--- src/rtl/mem_arbiter_if.sv ---
// Bus bundle between the two RAM requesters, the arbiter and the single-port RAM.
// The arbiter connects through the slave modport; requesters and RAM use master.
interface mem_arbiter_if #(
   parameter int unsigned ADDR_W = 9,
   parameter int unsigned DATA_W = 16
);
   logic [1:0]        p0_mem_cmd;
   logic [ADDR_W-1:0] p0_mem_addr;
   logic [DATA_W-1:0] p0_wdata;
   logic              p0_gnt;
   logic              p0_rvalid;
   logic [DATA_W-1:0] p0_rdata;

   logic [1:0]        p1_mem_cmd;
   logic [ADDR_W-1:0] p1_mem_addr;
   logic [DATA_W-1:0] p1_wdata;
   logic              p1_gnt;
   logic              p1_rvalid;
   logic [DATA_W-1:0] p1_rdata;

   logic [ADDR_W-1:0] ram_addr;
   logic              ram_write;
   logic [DATA_W-1:0] ram_din;
   logic [DATA_W-1:0] ram_dout;
   logic [1:0]        owner;

   modport master (
      output p0_mem_cmd, p0_mem_addr, p0_wdata,
      output p1_mem_cmd, p1_mem_addr, p1_wdata,
      output ram_dout,
      input  p0_gnt, p0_rvalid, p0_rdata,
      input  p1_gnt, p1_rvalid, p1_rdata,
      input  ram_addr, ram_write, ram_din, owner
   );

   modport slave (
      input  p0_mem_cmd, p0_mem_addr, p0_wdata,
      input  p1_mem_cmd, p1_mem_addr, p1_wdata,
      input  ram_dout,
      output p0_gnt, p0_rvalid, p0_rdata,
      output p1_gnt, p1_rvalid, p1_rdata,
      output ram_addr, ram_write, ram_din, owner
   );
endinterface

--- src/rtl/mem_arbiter.sv ---
// Two-port arbiter for the single-port program/data RAM: bounded-burst round-robin,
// or strict port-0 priority when MEM_ARB_CPU_PRIO_EN is defined.
module mem_arbiter #(
   parameter int unsigned ADDR_W    = 9,
   parameter int unsigned DATA_W    = 16,
   parameter int unsigned MAX_BURST = 4
) (
   input logic          clk,
   input logic          reset,
   mem_arbiter_if.slave bus
);
   localparam int unsigned CNT_W = $clog2(MAX_BURST + 1);
   localparam logic [CNT_W-1:0] BURST_MAX = CNT_W'(MAX_BURST);
   localparam logic [1:0] CMD_RD = 2'b10;
   localparam logic [1:0] CMD_WR = 2'b01;

   // Encodings double as the owner output value.
   typedef enum logic [1:0] {
      ST_IDLE = 2'b00,
      ST_OWN0 = 2'b01,
      ST_OWN1 = 2'b10
   } st_e;

   st_e               st_q, st_d;
   logic [CNT_W-1:0]  cnt_q, cnt_d, cnt_inc;
   logic              last_owner_q, last_owner_d;   // 1 = port 1
   logic              p0_rvalid_q, p1_rvalid_q;

   logic              req0, req1, win0, win1;
   logic              gnt0_c, gnt1_c;
   logic [ADDR_W-1:0] addr_c;
   logic [DATA_W-1:0] din_c;
   logic              wr_c;

   always_ff @(posedge clk) begin
      if (!reset) begin
         st_q         <= ST_IDLE;
         cnt_q        <= '0;
         last_owner_q <= 1'b1;
         p0_rvalid_q  <= 1'b0;
         p1_rvalid_q  <= 1'b0;
      end else begin
         st_q         <= st_d;
         cnt_q        <= cnt_d;
         last_owner_q <= last_owner_d;
         p0_rvalid_q  <= gnt0_c && (bus.p0_mem_cmd == CMD_RD);
         p1_rvalid_q  <= gnt1_c && (bus.p1_mem_cmd == CMD_RD);
      end
   end

   always_comb begin
      req0         = (bus.p0_mem_cmd == CMD_RD) || (bus.p0_mem_cmd == CMD_WR);
      req1         = (bus.p1_mem_cmd == CMD_RD) || (bus.p1_mem_cmd == CMD_WR);
      win0         = 1'b0;
      win1         = 1'b0;
      st_d         = ST_IDLE;
      cnt_d        = '0;
      last_owner_d = last_owner_q;
      cnt_inc      = (cnt_q == BURST_MAX) ? BURST_MAX : cnt_q + CNT_W'(1);
      addr_c       = '0;
      din_c        = '0;
      wr_c         = 1'b0;

      // Contention resolution; a lone requester always wins.
      if (req0 && req1) begin
`ifdef MEM_ARB_CPU_PRIO_EN
         win0 = 1'b1;
`else
         unique case (st_q)
            ST_OWN0: if (cnt_q < BURST_MAX) win0 = 1'b1; else win1 = 1'b1;
            ST_OWN1: if (cnt_q < BURST_MAX) win1 = 1'b1; else win0 = 1'b1;
            default: if (last_owner_q)      win0 = 1'b1; else win1 = 1'b1;
         endcase
`endif
      end else begin
         win0 = req0;
         win1 = req1;
      end

      if (win0) begin
         st_d         = ST_OWN0;
         last_owner_d = 1'b0;
         cnt_d        = (st_q == ST_OWN0) ? cnt_inc : CNT_W'(1);
         addr_c       = bus.p0_mem_addr;
         din_c        = bus.p0_wdata;
         wr_c         = (bus.p0_mem_cmd == CMD_WR);
      end else if (win1) begin
         st_d         = ST_OWN1;
         last_owner_d = 1'b1;
         cnt_d        = (st_q == ST_OWN1) ? cnt_inc : CNT_W'(1);
         addr_c       = bus.p1_mem_addr;
         din_c        = bus.p1_wdata;
         wr_c         = (bus.p1_mem_cmd == CMD_WR);
      end
`ifdef MEM_ARB_CPU_PRIO_EN
      cnt_d = '0;
`endif

      // Reset masks every side effect that reaches the RAM or a requester.
      gnt0_c = win0 && reset;
      gnt1_c = win1 && reset;
      wr_c   = wr_c && reset;
   end

   assign bus.p0_gnt    = gnt0_c;
   assign bus.p1_gnt    = gnt1_c;
   assign bus.ram_addr  = addr_c;
   assign bus.ram_din   = din_c;
   assign bus.ram_write = wr_c;
   assign bus.p0_rvalid = p0_rvalid_q;
   assign bus.p1_rvalid = p1_rvalid_q;
   assign bus.p0_rdata  = bus.ram_dout;
   assign bus.p1_rdata  = bus.ram_dout;
   assign bus.owner     = st_q;
endmodule

--- src/flat_wrapper.sv ---
// flat-port wrapper written by rule: the top's interface ports become plain ports
module mem_arbiter_flat 
#(
   parameter int unsigned ADDR_W    = 9,
   parameter int unsigned DATA_W    = 16,
   parameter int unsigned MAX_BURST = 4
)
  (clk, reset, bus_p0_mem_cmd, bus_p0_mem_addr, bus_p0_wdata, bus_p1_mem_cmd, bus_p1_mem_addr, bus_p1_wdata, bus_ram_dout, bus_p0_gnt, bus_p0_rvalid, bus_p0_rdata, bus_p1_gnt, bus_p1_rvalid, bus_p1_rdata, bus_ram_addr, bus_ram_write, bus_ram_din, bus_owner);
  mem_arbiter_if #(.ADDR_W(ADDR_W), .DATA_W(DATA_W)) bus_i ();
  input logic clk;
  input logic reset;
  input wire logic [$bits(bus_i.p0_mem_cmd)-1:0] bus_p0_mem_cmd;
  input wire logic [$bits(bus_i.p0_mem_addr)-1:0] bus_p0_mem_addr;
  input wire logic [$bits(bus_i.p0_wdata)-1:0] bus_p0_wdata;
  input wire logic [$bits(bus_i.p1_mem_cmd)-1:0] bus_p1_mem_cmd;
  input wire logic [$bits(bus_i.p1_mem_addr)-1:0] bus_p1_mem_addr;
  input wire logic [$bits(bus_i.p1_wdata)-1:0] bus_p1_wdata;
  input wire logic [$bits(bus_i.ram_dout)-1:0] bus_ram_dout;
  output wire logic [$bits(bus_i.p0_gnt)-1:0] bus_p0_gnt;
  output wire logic [$bits(bus_i.p0_rvalid)-1:0] bus_p0_rvalid;
  output wire logic [$bits(bus_i.p0_rdata)-1:0] bus_p0_rdata;
  output wire logic [$bits(bus_i.p1_gnt)-1:0] bus_p1_gnt;
  output wire logic [$bits(bus_i.p1_rvalid)-1:0] bus_p1_rvalid;
  output wire logic [$bits(bus_i.p1_rdata)-1:0] bus_p1_rdata;
  output wire logic [$bits(bus_i.ram_addr)-1:0] bus_ram_addr;
  output wire logic [$bits(bus_i.ram_write)-1:0] bus_ram_write;
  output wire logic [$bits(bus_i.ram_din)-1:0] bus_ram_din;
  output wire logic [$bits(bus_i.owner)-1:0] bus_owner;
  assign bus_i.p0_mem_cmd = bus_p0_mem_cmd;
  assign bus_i.p0_mem_addr = bus_p0_mem_addr;
  assign bus_i.p0_wdata = bus_p0_wdata;
  assign bus_i.p1_mem_cmd = bus_p1_mem_cmd;
  assign bus_i.p1_mem_addr = bus_p1_mem_addr;
  assign bus_i.p1_wdata = bus_p1_wdata;
  assign bus_i.ram_dout = bus_ram_dout;
  assign bus_p0_gnt = bus_i.p0_gnt;
  assign bus_p0_rvalid = bus_i.p0_rvalid;
  assign bus_p0_rdata = bus_i.p0_rdata;
  assign bus_p1_gnt = bus_i.p1_gnt;
  assign bus_p1_rvalid = bus_i.p1_rvalid;
  assign bus_p1_rdata = bus_i.p1_rdata;
  assign bus_ram_addr = bus_i.ram_addr;
  assign bus_ram_write = bus_i.ram_write;
  assign bus_ram_din = bus_i.ram_din;
  assign bus_owner = bus_i.owner;
  mem_arbiter #(.ADDR_W(ADDR_W), .DATA_W(DATA_W), .MAX_BURST(MAX_BURST)) u_core (.clk(clk), .reset(reset), .bus(bus_i));
endmodule
--- config.mk ---
export PLATFORM = ihp-sg13g2
export DESIGN_NAME = mem_arbiter_flat
export DESIGN_NICKNAME = d
export VERILOG_FILES = /design/src/rtl/mem_arbiter_if.sv /design/src/rtl/mem_arbiter.sv /design/src/flat_wrapper.sv
export SDC_FILE = /design/constraint.sdc
export NUM_CORES = 1
export LEC_CHECK = 0
export BUFFER_PORTS_ARGS = -buffer_cell sg13g2_buf_4
export CAP_MARGIN = 30
export CORE_MARGIN = 22
export CORE_UTILIZATION = 40
export DETAILED_ROUTE_END_ITERATION = 16
export MAX_ROUTING_LAYER = Metal4
export PLACE_DENSITY = 0.87
export SLEW_MARGIN = 20
export SYNTH_ARGS = -nofsm -noshare
export SYNTH_HDL_FRONTEND = slang
export SYNTH_SLANG_ARGS = --single-unit
--- constraint.sdc ---
create_clock -name clk -period 1.35 [get_ports clk]
set_clock_uncertainty 0.15 [all_clocks]
set_input_delay 0.27 -clock clk [delete_from_list [all_inputs] [get_ports clk]]
set_output_delay 0.27 -clock clk [all_outputs]
set_load 0.02 [all_outputs]
==> flow_metrics.env, run 1 <==
export IMPL_outcome="complete, but fails checks"
export IMPL_failed_checks="setup timing"
export IMPL_ys_seq_area_share_pct=17.7
export IMPL_synth_top_area_cell="o21ai_1"
export IMPL_pre_cts_slack_ns=-0.130
export IMPL_antenna_found_initial=0
export IMPL_ys_ff_latch=8
export IMPL_ir_worst_vdd_v=0.00220
export IMPL_cp_arrival_ns=1.18
export IMPL_die_area_sq_um=14000
export IMPL_synth_top_cell_area_share_pct=23.3
export IMPL_die_x_microns=118
export IMPL_first_pass_iters=4
export IMPL_layout_min_cycle_time_ns=1.60
export IMPL_layout_worst_path_cycle_share_pct=119
export IMPL_top_layer="Metal4"
export IMPL_setup_slack_ns=-0.251
export IMPL_hold_class="input pin to flop"
export IMPL_dpl_hpwl_mm=6.57
export IMPL_worstSkewPairLatency_ns=0.16
export IMPL_gp_congestion=0.787
export IMPL_dieHeight_microns=118
export IMPL_p_leak_nw=131
export IMPL_pin_count=136
export IMPL_drv_cap=0
export IMPL_p_per_area_nw_per_um2=323
export IMPL_vias=1643
export IMPL_startpoint_type="flop"
export IMPL_crit_path_max_incr_delay_ns=0.20
export IMPL_wl_metal2_mm=3.99
export IMPL_r2r_start="u_core.bus.owner[0]"
export IMPL_tightest_slew_ns=0.175
export IMPL_tap_cells=0
export IMPL_dr_wl_metal3_mm=3.42
export IMPL_grt_start_max_net_pins=9
export IMPL_cts_tree="done"
export IMPL_ys_top_cells_by_area="o21ai_1, dfrbpq_1, buf_1"
export IMPL_syn_area_sq_um=2220
export IMPL_ys_warnings_count=1
export IMPL_drt_iter0_drc=174
export IMPL_cts_buffers=3
export IMPL_drc=0
export IMPL_htreeDepth=1
export IMPL_path_max_fanout=8
export IMPL_antennaDiodeCount=0
export IMPL_critical_path_slowest_cell="dfrbpq_2"
export IMPL_wl_per_cell_microns=24.7
export IMPL_drv_slew=0
export IMPL_hold_buffers=0
export IMPL_path_clk_slew_ns=0.04
export IMPL_final_setup_viol_count=28
export IMPL_vias_per_cell=5.22
export IMPL_grt_setup_unrepaired="yes"
export IMPL_synth_cell_types=29
export IMPL_synthFlopType="dfrbpq_1"
export IMPL_crit_start="u_core.bus.owner[1]"
export IMPL_wl_metal4_microns=367
export IMPL_cts_root_buf="buf_4"
export IMPL_endpoint_kind="output pin"
export IMPL_antenna_left=0
export IMPL_slew_headroom_pct=93.0
export IMPL_port_buffers=87
export IMPL_cpMostUsedCell="buf_8"
export IMPL_clockBufferDepth=2
export IMPL_hold_ws_ns=0.143
export IMPL_path_class="flop to output pin"
export IMPL_nFillCells=254
export IMPL_initial_utilization_pct=41.7
export IMPL_grt_pass1_wl_mm=11.0
export IMPL_drv_fanout=0
export IMPL_synth_cells=211
export IMPL_drive_gt1_share_pct=38.4
export IMPL_gr_total_overflow=0
export IMPL_path_cells="buf_2 > nor2b_2 > a22oi_1 > a21oi_2 > buf_8 > buf_8 > o21ai_1 > buf_4"
export IMPL_ys_top_cells_by_count="o21ai_1, buf_1, nand2_1, and2_1, dfrbpq_1"
export IMPL_cts_sinks=8
export IMPL_min_delay_start="bus_p1_mem_cmd[1]"
export IMPL_fmax_ghz=0.625
export IMPL_area_growth_pct=76.3
export IMPL_yosysMostFrequentCell="o21ai_1"
export IMPL_finalPower_mw=1.26
export IMPL_core_sq_um=5310
export IMPL_nNetsFinal=388
export IMPL_cp_required_ns=0.93
export IMPL_hold_viol_final=0
export IMPL_wl_mm=7.77
export IMPL_track_usage_pct=9.99
export IMPL_grt_pass1_vias=1631
export IMPL_syn_area_per_cell_sq_um=10.5
export IMPL_row_count=19
[placed cells by master, fill, tap and decap left out, drive strengths merged, types with 2 or more instances in the layout]
master,instances
inv,7
o21ai,57
or2,2
a21oi,4
tiehi,8
a22oi,4
nor2,6
dfrbpq,8
nand2,29
and2,27
nor4,3
xor2,4
buf,143
and3,2
nor2b,3
[timing repair]
| item | 4_1_cts | 5_1_grt |
|---|---|---|
| setup buffers | 2 | 6 |
| pin swaps | 5 | 5 |
| endpoints found under the setup margin | 28 | 28 |
| gates resized for setup | 1 | 6 |
[routing by layer]
| layer | up-vias | track usage (%) |
|---|---|---|
| Metal4 | 0 | 0.515 |
| Metal3 | 40 | 11.2 |
| Metal2 | 724 | 17.9 |
| Metal5 | - | - |
| Metal1 | 879 | - |
[stage by stage]
stage | setup TNS [ns] | cells | utilization, % | instance area, sq um
after floorplan | -0.575 | 218 | - | 2280
after detailed placement | -2.32 | 303 | 69.9 | 3710
after CTS | -5.78 | 309 | 71.3 | 3780
after global placement | -2.09 | 303 | 69.9 | 3710
final | -6.10 | 315 | 73.6 | 3910
after global routing | -8.01 | 315 | 73.6 | 3910
[cell families (layout without fill, tap and decap cells)]
kind of cell	Yosys count	in the layout	synth area share, %
AO/OA/AOI/OAI	67	67	28.4
XOR/XNOR	5	5	3.28
buffers and inverters	53	150	19.7
flip-flops	8	8	17.7
multiplexers	1	1	0.819
other	1	8	0.328
AND/OR/NAND/NOR	76	76	29.8
[power by group]
part	internal, mW	switching (mW)
Sequential	0.341	0.0107
Clock	0.0894	0.0520
Combinational	0.428	0.341
[final cells by class]
| class | count | area, sq um | share of cell area (%) |
|---|---|---|---|
| multi-input cells | 149 | 1400 | 35.8 |
| inverters | 7 | 38.1 | 0.975 |
| tie cells | 8 | 58.1 | 1.49 |
| flip-flops and latches | 8 | 396 | 10.1 |
| repair buffers | 139 | 1970 | 50.3 |
| clock buffers | 4 | 50.8 | 1.30 |
[state kept, by name, indices dropped and copies added (netlist names)]
name,cells
u_core.bus.p0_rvalid,1
u_core.cnt_q,3
u_core.last_owner_q,1
u_core.bus.p1_rvalid,1
u_core.bus.owner,2
[worst paths after layout]
check                                       endpoint  cells after the start  slack, ns
worst max-delay path                 bus_ram_din[13]                      8      -0.25
worst min-delay path            u_core.bus.p1_rvalid                      2       0.14
worst max register to register  u_core.bus.p1_rvalid                      6       0.12
worst min register to register       u_core.cnt_q[2]                      2       0.21
[critical path, delay by kind of cell, from the launching register on]
kind            cells  cell delay, ns
flops               1            0.20
buf+inv             4            0.40
compound gates      3            0.37
simple gates        1            0.04
Note: power is estimated with default switching activity, not from simulation.
==> run 2, diff against run 1 <==
--- a/config.mk
+++ b/config.mk
@@ -5,11 +5,13 @@
 export SDC_FILE = /design/constraint.sdc
 export NUM_CORES = 1
 export LEC_CHECK = 0
+export ABC_AREA = 1
 export BUFFER_PORTS_ARGS = -buffer_cell sg13g2_buf_4
 export CAP_MARGIN = 30
 export CORE_MARGIN = 22
-export CORE_UTILIZATION = 40
+export CORE_UTILIZATION = 36
 export DETAILED_ROUTE_END_ITERATION = 16
+export GPL_TIMING_DRIVEN = 1
 export MAX_ROUTING_LAYER = Metal4
 export PLACE_DENSITY = 0.87
 export SLEW_MARGIN = 20
==> run 2 against run 1 <==
Effect of this change:
- the flow still finishes with violations (setup timing)
- core utilization shrank 2.8 points
- sequential power shrank 1%
- critical path depth grew 2
- combinational power shrank 17%
- clock power grew 6%
- cell area shrank 14%
- worst setup slack lost 0.026 ns
- worst hold slack lost 0.017 ns
- non-clock buffer count shrank 12
- first-iteration DRC count shrank 52%
- global-route usage shrank 0.41 points
- largest power group unchanged
==> flow_metrics.env, run 2 <==
export IMPL_cts_sinks=8
export IMPL_drv_slew=0
export IMPL_clockBufferDepth=2
export IMPL_ys_warnings_count=1
export IMPL_path_class="flop to output pin"
export IMPL_first_pass_iters=5
export IMPL_antenna_found_initial=0
export IMPL_cts_tree="done"
export IMPL_drt_iter0_drc=84
export IMPL_outcome="complete, but fails checks"
export IMPL_drc=0
export IMPL_grt_pass1_wl_mm=9.30
export IMPL_yosysMostFrequentCell="inv_1"
export IMPL_p_sw_share_pct=31.0
export IMPL_gr_total_overflow=0
export IMPL_p_comb_share_pct=56.2
export IMPL_slew_headroom_pct=93.3
export IMPL_dpl_hpwl_mm=5.28
export IMPL_ir_worst_vdd_v=0.00444
export IMPL_syn_area_sq_um=1760
export IMPL_top_register="u_core.cnt_q"
export IMPL_track_usage_pct=9.58
export IMPL_synth_cell_types=19
export IMPL_pin_count=136
export IMPL_final_common_cell="buf_4"
export IMPL_grt_start_max_net_pins=9
export IMPL_cts_root_buf="buf_4"
export IMPL_vias=1277
export IMPL_synth_top_cell_area_share_pct=22.3
export IMPL_cp_required_ns=0.93
export IMPL_layout_min_cycle_time_ns=1.63
export IMPL_p_int_mw=0.782
export IMPL_pwr_share_clk_pct=13.3
export IMPL_area_growth_pct=90.6
export IMPL_wl_metal4_microns=278
export IMPL_endpoint_kind="output pin"
export IMPL_hold_buffers=0
export IMPL_antenna_left=0
export IMPL_tap_cells=0
export IMPL_layout_worst_path_cycle_share_pct=120
export IMPL_finalPower_mw=1.13
export IMPL_row_count=18
export IMPL_die_x_microns=114
export IMPL_largest_reg_flops=3
export IMPL_htreeDepth=1
export IMPL_gp_congestion=0.788
export IMPL_cp_arrival_ns=1.21
export IMPL_grt_setup_unrepaired="yes"
export IMPL_switchingPower_mw=0.352
export IMPL_drive_gt1_share_pct=50.7
export IMPL_syn_area_per_cell_sq_um=10.2
export IMPL_ys_ff_latch=8
export IMPL_initial_utilization_pct=37.1
export IMPL_synth_top_area_cell="dfrbpq_1"
export IMPL_cts_buffers=3
export IMPL_ys_top_cells_by_area="dfrbpq_1, o21ai_1, buf_1"
export IMPL_p_leak_nw=124
export IMPL_worstSkewPairLatency_ns=0.17
export IMPL_ys_top_cells_by_count="inv_1, buf_1, o21ai_1, nand2_1, nand2_2"
export IMPL_port_buffers=87
export IMPL_hold_viol_final=0
export IMPL_dieHeight_microns=114
export IMPL_final_cell_mix="buf_4, inv_1, o21ai_1, buf_1, nand2_1"
export IMPL_final_cells=274
export IMPL_dr_wl_metal3_mm=2.84
export IMPL_vias_per_cell=4.66
export IMPL_antennaDiodeCount=0
export IMPL_die_area_sq_um=13000
export IMPL_hold_class="input pin to flop"
export IMPL_core_sq_um=4740
export IMPL_tightest_slew_ns=0.169
export IMPL_wl_metal2_mm=3.44
export IMPL_ys_seq_area_share_pct=22.3
export IMPL_nNetsFinal=347
export IMPL_nFillCells=228
export IMPL_drv_fanout=0
export IMPL_synth_cells=173
export IMPL_wl_mm=6.56
export IMPL_drv_cap=0
export IMPL_grt_pass1_vias=1312
export IMPL_p_per_area_nw_per_um2=338
export IMPL_dp_cells=255
export IMPL_failed_checks="setup timing"
export IMPL_path_max_fanout=6
export IMPL_final_setup_viol_count=31
export IMPL_post_route_util_pct=70.8
export IMPL_wl_per_cell_microns=23.9
export IMPL_fmax_ghz=0.615
export IMPL_startpoint_type="flop"
export IMPL_seq_power_share_pct=30.5
export IMPL_path_clk_slew_ns=0.04
export IMPL_setup_slack_ns=-0.277
export IMPL_synthFlopType="dfrbpq_1"
==> run 2: power groups by stage <==
stage	registers (mW)	clock network [mW]	logic, mW
CTS	0.345	0.151	0.585
finish	0.346	0.151	0.638
detailed placement	0.348	0	0.519
floorplan	0.351	0	0.292
global placement	0.348	0	0.511
global route	0.346	0.167	0.681
==> run 2: worst paths after layout <==
kind,start,endpoint,slack [ns],cells after the start
worst max register to register,u_core.bus.owner[1],u_core.cnt_q[0],-0.06,15
worst min register to register,u_core.last_owner_q,u_core.last_owner_q,0.21,2
worst min-delay path,reset,u_core.last_owner_q,0.13,2
worst max-delay path,u_core.bus.owner[0],bus_ram_write,-0.28,10
==> run 2: stage by stage <==
step           setup WS [ns]  instance area [sq um]  hold slack [ns]  TNS, ns
2_1_floorplan        -0.0112                   1810            0.156   -0.130
3_3_place_gp          -0.171                   2940            0.183    -4.17
3_5_place_dp          -0.180                   2940            0.199    -4.38
4_1_cts               -0.198                   3240            0.123    -5.22
5_1_grt               -0.370                   3350            0.122    -9.72
6_report              -0.277                   3350            0.125    -7.03
==> run 2: logic make-up after synthesis <==
group | count (synthesis) | share of synthesized area (%)
DFF | 8 | 22.3
buffers and inverters | 75 | 32.0
xor gates and xnor gates | 2 | 1.65
AOI/OAI and AO/OA | 33 | 17.6
and+or+nand+nor | 54 | 26.0
other | 1 | 0.413
==> run 2: cell type report <==
| class | instances | area (sq um) | area share (%) |
|---|---|---|---|
| Multi-Input combinational cell | 89 | 851 | 25.4 |
| Inverter | 38 | 221 | 6.61 |
| Sequential cell | 8 | 396 | 11.8 |
| Tie cell | 8 | 58.1 | 1.73 |
| Timing Repair Buffer | 127 | 1770 | 53.0 |
| Clock buffer | 4 | 50.8 | 1.52 |
==> run 2: repair_timing <==
item / 4_1_cts / 5_1_grt
setup buffers: 16 / 5
pin swaps: 6 / 9
endpoints found under the setup margin: 28 / 32
cloned: 0 / 0
gates resized for setup: 20 / 16
==> run 2: critical path, cell delays in order (launching register included) <==
cell and delay [ns]:
dfrbpq_2 0.20, buf_2 0.08, nor3_2 0.04, nor2_2 0.09
nand3_1 0.14, nand2_2 0.06, buf_8 0.09, buf_2 0.09
nand2_2 0.05, a21oi_2 0.10, buf_8 0.10
==> run 2: layer usage <==
metal   vias to the layer above  share of wire [%]  global-route usage (%)
Metal5                        -                  0                       -
Metal4                        0                4.2                   0.652
Metal3                       52                 43                    10.7
Metal2                      533                 52                    17.1
Metal1                      692                  -                       -
==> run 3, diff against run 2 <==
--- a/config.mk
+++ b/config.mk
@@ -6,6 +6,7 @@
 export NUM_CORES = 1
 export LEC_CHECK = 0
 export ABC_AREA = 1
+export ABC_CLOCK_PERIOD_IN_PS = 1600
 export BUFFER_PORTS_ARGS = -buffer_cell sg13g2_buf_4
 export CAP_MARGIN = 30
 export CORE_MARGIN = 22
==> constraint.sdc (replaced) <==
create_clock -name clk -period 1.6 [get_ports clk]
set_clock_uncertainty 0.15 [all_clocks]
set_input_delay 0.32 -clock clk [delete_from_list [all_inputs] [get_ports clk]]
set_output_delay 0.32 -clock clk [all_outputs]
set_load 0.02 [all_outputs]
==> run 3 against run 2 <==
Effect of this change:
- the run still ends with setup timing unresolved
- core utilization down 0.84 points
- worst setup slack better by 0.19 ns
- final cell count shrank 2.9%
- register-to-register slack better by 0.10 ns
- non-clock buffer count is 7 lower
- cell area down 1.2%
- global-route usage fell by 0.65 points
- worst hold slack better by 0.024 ns
- sequential cell count unchanged
- count of clock-buffer cells in the layout fell by 1
- total power is 17% lower
- sequential power shrank 16%
- critical path type is now input pin to output pin
- highest routed layer unchanged
==> flow_metrics.env, run 3 (same netlist as run 2, synthesis figures left out) <==
export IMPL_outcome="complete, but fails checks"
export IMPL_failed_checks="setup timing"
export IMPL_track_usage_pct=8.93
export IMPL_post_route_util_pct=69.9
export IMPL_path_class="input pin to output pin"
export IMPL_dpl_hpwl_mm=4.99
export IMPL_grt_busiest_layer="Metal2"
export IMPL_crit_path_max_incr_delay_ns=0.16
export IMPL_wl_per_cell_microns=23.2
export IMPL_reg2reg_slack_ns=0.04
export IMPL_hold_ws_ns=0.149
export IMPL_cts_sinks=8
export IMPL_drt_iter0_drc=64
export IMPL_port_buffers=87
export IMPL_ir_worst_vdd_v=0.00229
export IMPL_row_count=18
export IMPL_final_cells=266
export IMPL_drv_slew=0
export IMPL_path_cells="buf_8 > xnor2_1 > nor2_2 > nand3_1 > nand2_2 > buf_4 > nand2_2 > a21oi_2 > buf_4"
export IMPL_p_per_area_nw_per_um2=284
export IMPL_dieHeight_microns=114
export IMPL_cp_required_ns=1.13
export IMPL_grt_start_max_net_pins=9
export IMPL_drv_cap=0
export IMPL_vias_per_cell=4.62
export IMPL_clockBufferDepth=2
export IMPL_layout_worst_path_cycle_share_pct=105
export IMPL_wl_mm=6.16
export IMPL_slew_headroom_pct=93.4
export IMPL_htreeDepth=1
export IMPL_final_setup_viol_count=27
export IMPL_die_x_microns=114
export IMPL_finalPower_mw=0.941
export IMPL_grt_setup_unrepaired="yes"
export IMPL_cts_tree="done"
export IMPL_cts_root_buf="buf_4"
export IMPL_first_pass_iters=4
export IMPL_vias=1229
export IMPL_switchingPower_mw=0.285
export IMPL_dp_cells=246
export IMPL_cp_arrival_ns=1.22
export IMPL_crit_buf_inv=3
export IMPL_tns_ns=-1.51
export IMPL_hold_path_depth=2
export IMPL_pin_count=136
export IMPL_endpoint_kind="output pin"
export IMPL_initial_utilization_pct=37.1
export IMPL_tap_cells=0
export IMPL_gr_usage_metal3_pct=9.95
export IMPL_drc=0
export IMPL_core_sq_um=4740
export IMPL_gp_congestion=0.783
export IMPL_die_area_sq_um=13000
export IMPL_grt_pass1_wl_mm=8.73
export IMPL_startpoint_type="input pin"
export IMPL_metal2_usage_pct=16.3
export IMPL_nNetsFinal=340
export IMPL_hold_viol_final=0
export IMPL_gr_total_overflow=0
export IMPL_path_max_fanout=7
export IMPL_r2r_end="u_core.last_owner_q"
export IMPL_r2r_start="u_core.bus.owner[1]"
export IMPL_final_common_cell="buf_4"
export IMPL_hold_class="input pin to flop"
export IMPL_antenna_found_initial=0
export IMPL_path_clk_slew_ns=0.03
export IMPL_tightest_slew_ns=0.166
export IMPL_layout_min_cycle_time_ns=1.69
export IMPL_critical_path_slowest_cell="nand3_1"
export IMPL_hold_path_end="u_core.bus.p0_rvalid"
export IMPL_top_register="u_core.cnt_q"
export IMPL_antenna_left=0
export IMPL_p_comb_share_pct=57.1
export IMPL_grtUsagemetal4_pct=0.153
export IMPL_p_sw_share_pct=30.3
export IMPL_antennaDiodeCount=0
export IMPL_p_int_mw=0.656
export IMPL_fmax_ghz=0.592
export IMPL_p_leak_nw=125
export IMPL_worstSkewPairLatency_ns=0.16
export IMPL_r2r_cells=15
export IMPL_cts_buffers=3
export IMPL_drive_gt1_share_pct=50.8
export IMPL_cpLargestDelayFamily="simple AND/OR/NAND/NOR gates"
export IMPL_grt_pass1_vias=1281
export IMPL_final_cell_mix="buf_4, inv_1, o21ai_1, nand2_1"
export IMPL_setup_slack_ns=-0.0878
export IMPL_area_growth_pct=88.3
export IMPL_pwr_share_clk_pct=11.9
export IMPL_largest_reg_flops=3
export IMPL_min_delay_start="bus_p0_mem_cmd[0]"
export IMPL_drv_fanout=0
export IMPL_seq_power_share_pct=31.0
-- run 3: timing repair --
item                       in CTS  in global routing
setup endpoints to repair      25                 29
setup buffers                  12                  9
hold endpoints to repair        0                  0
pin swaps                       3                  8
gates resized for setup         8                 24
hold buffers                    0                  0
-- run 3: power groups by stage --
| stage | logic (mW) | clock network, mW | registers, mW |
|---|---|---|---|
| after detailed placement | 0.466 | 0 | 0.292 |
| after CTS | 0.497 | 0.112 | 0.291 |
| after global placement | 0.463 | 0 | 0.292 |
| after floorplan | 0.246 | 0 | 0.295 |
| after global routing | 0.569 | 0.123 | 0.293 |
| final | 0.537 | 0.112 | 0.292 |
-- run 3: layer usage --
metal | part of all wire [%] | wire [microns]
Metal4 | 1.4 | 85
Metal5 | 0 | 0
Metal2 | 57 | 3510
Metal3 | 42 | 2560
-- run 3: cell type report --
class	count	area, sq um
timing repair buffer	120	1760
fill	245	1420
multi-input combinational	89	836
sequential	8	396
inverter	38	218
tie	8	58.1
clock buffer	3	43.5
-- run 3: how the worst max path moves through the flow --
| stage | depth (start not counted) | startpoint | to |
|---|---|---|---|
| finish | 9 | bus_p1_mem_cmd[1] | bus_ram_write |
| floorplan | 7 | bus_p1_mem_cmd[1] | bus_ram_write |
| detailed placement | 9 | bus_p1_mem_cmd[1] | bus_ram_din[0] |
| global placement | 9 | bus_p1_mem_cmd[1] | bus_ram_addr[0] |
| global route | 9 | u_core.bus.owner[1] | bus_ram_addr[0] |
| CTS | 9 | bus_p1_mem_cmd[0] | bus_ram_din[0] |
-- run 3: worst reg2reg max path, stage delays in order (launching register included) --
cell and delay (ns):
dfrbpq_2 0.21, inv_4 0.03, nand2_2 0.05, nor2_2 0.04, nor2_2 0.08, nand3_1 0.16, nand2_2 0.09, buf_2 0.09
buf_2 0.07, buf_2 0.07, buf_2 0.06, buf_2 0.06, buf_1 0.06, buf_1 0.06, buf_1 0.07, nand3_1 0.08
-- run 3: stage by stage --
stage,worst slack [ns],cell area [sq um]
after detailed placement,-0.0251,2970
after global routing,-0.135,3310
after CTS,-0.00541,3170
after global placement,0.00226,2970
after floorplan,0.139,1810
final,-0.0878,3310
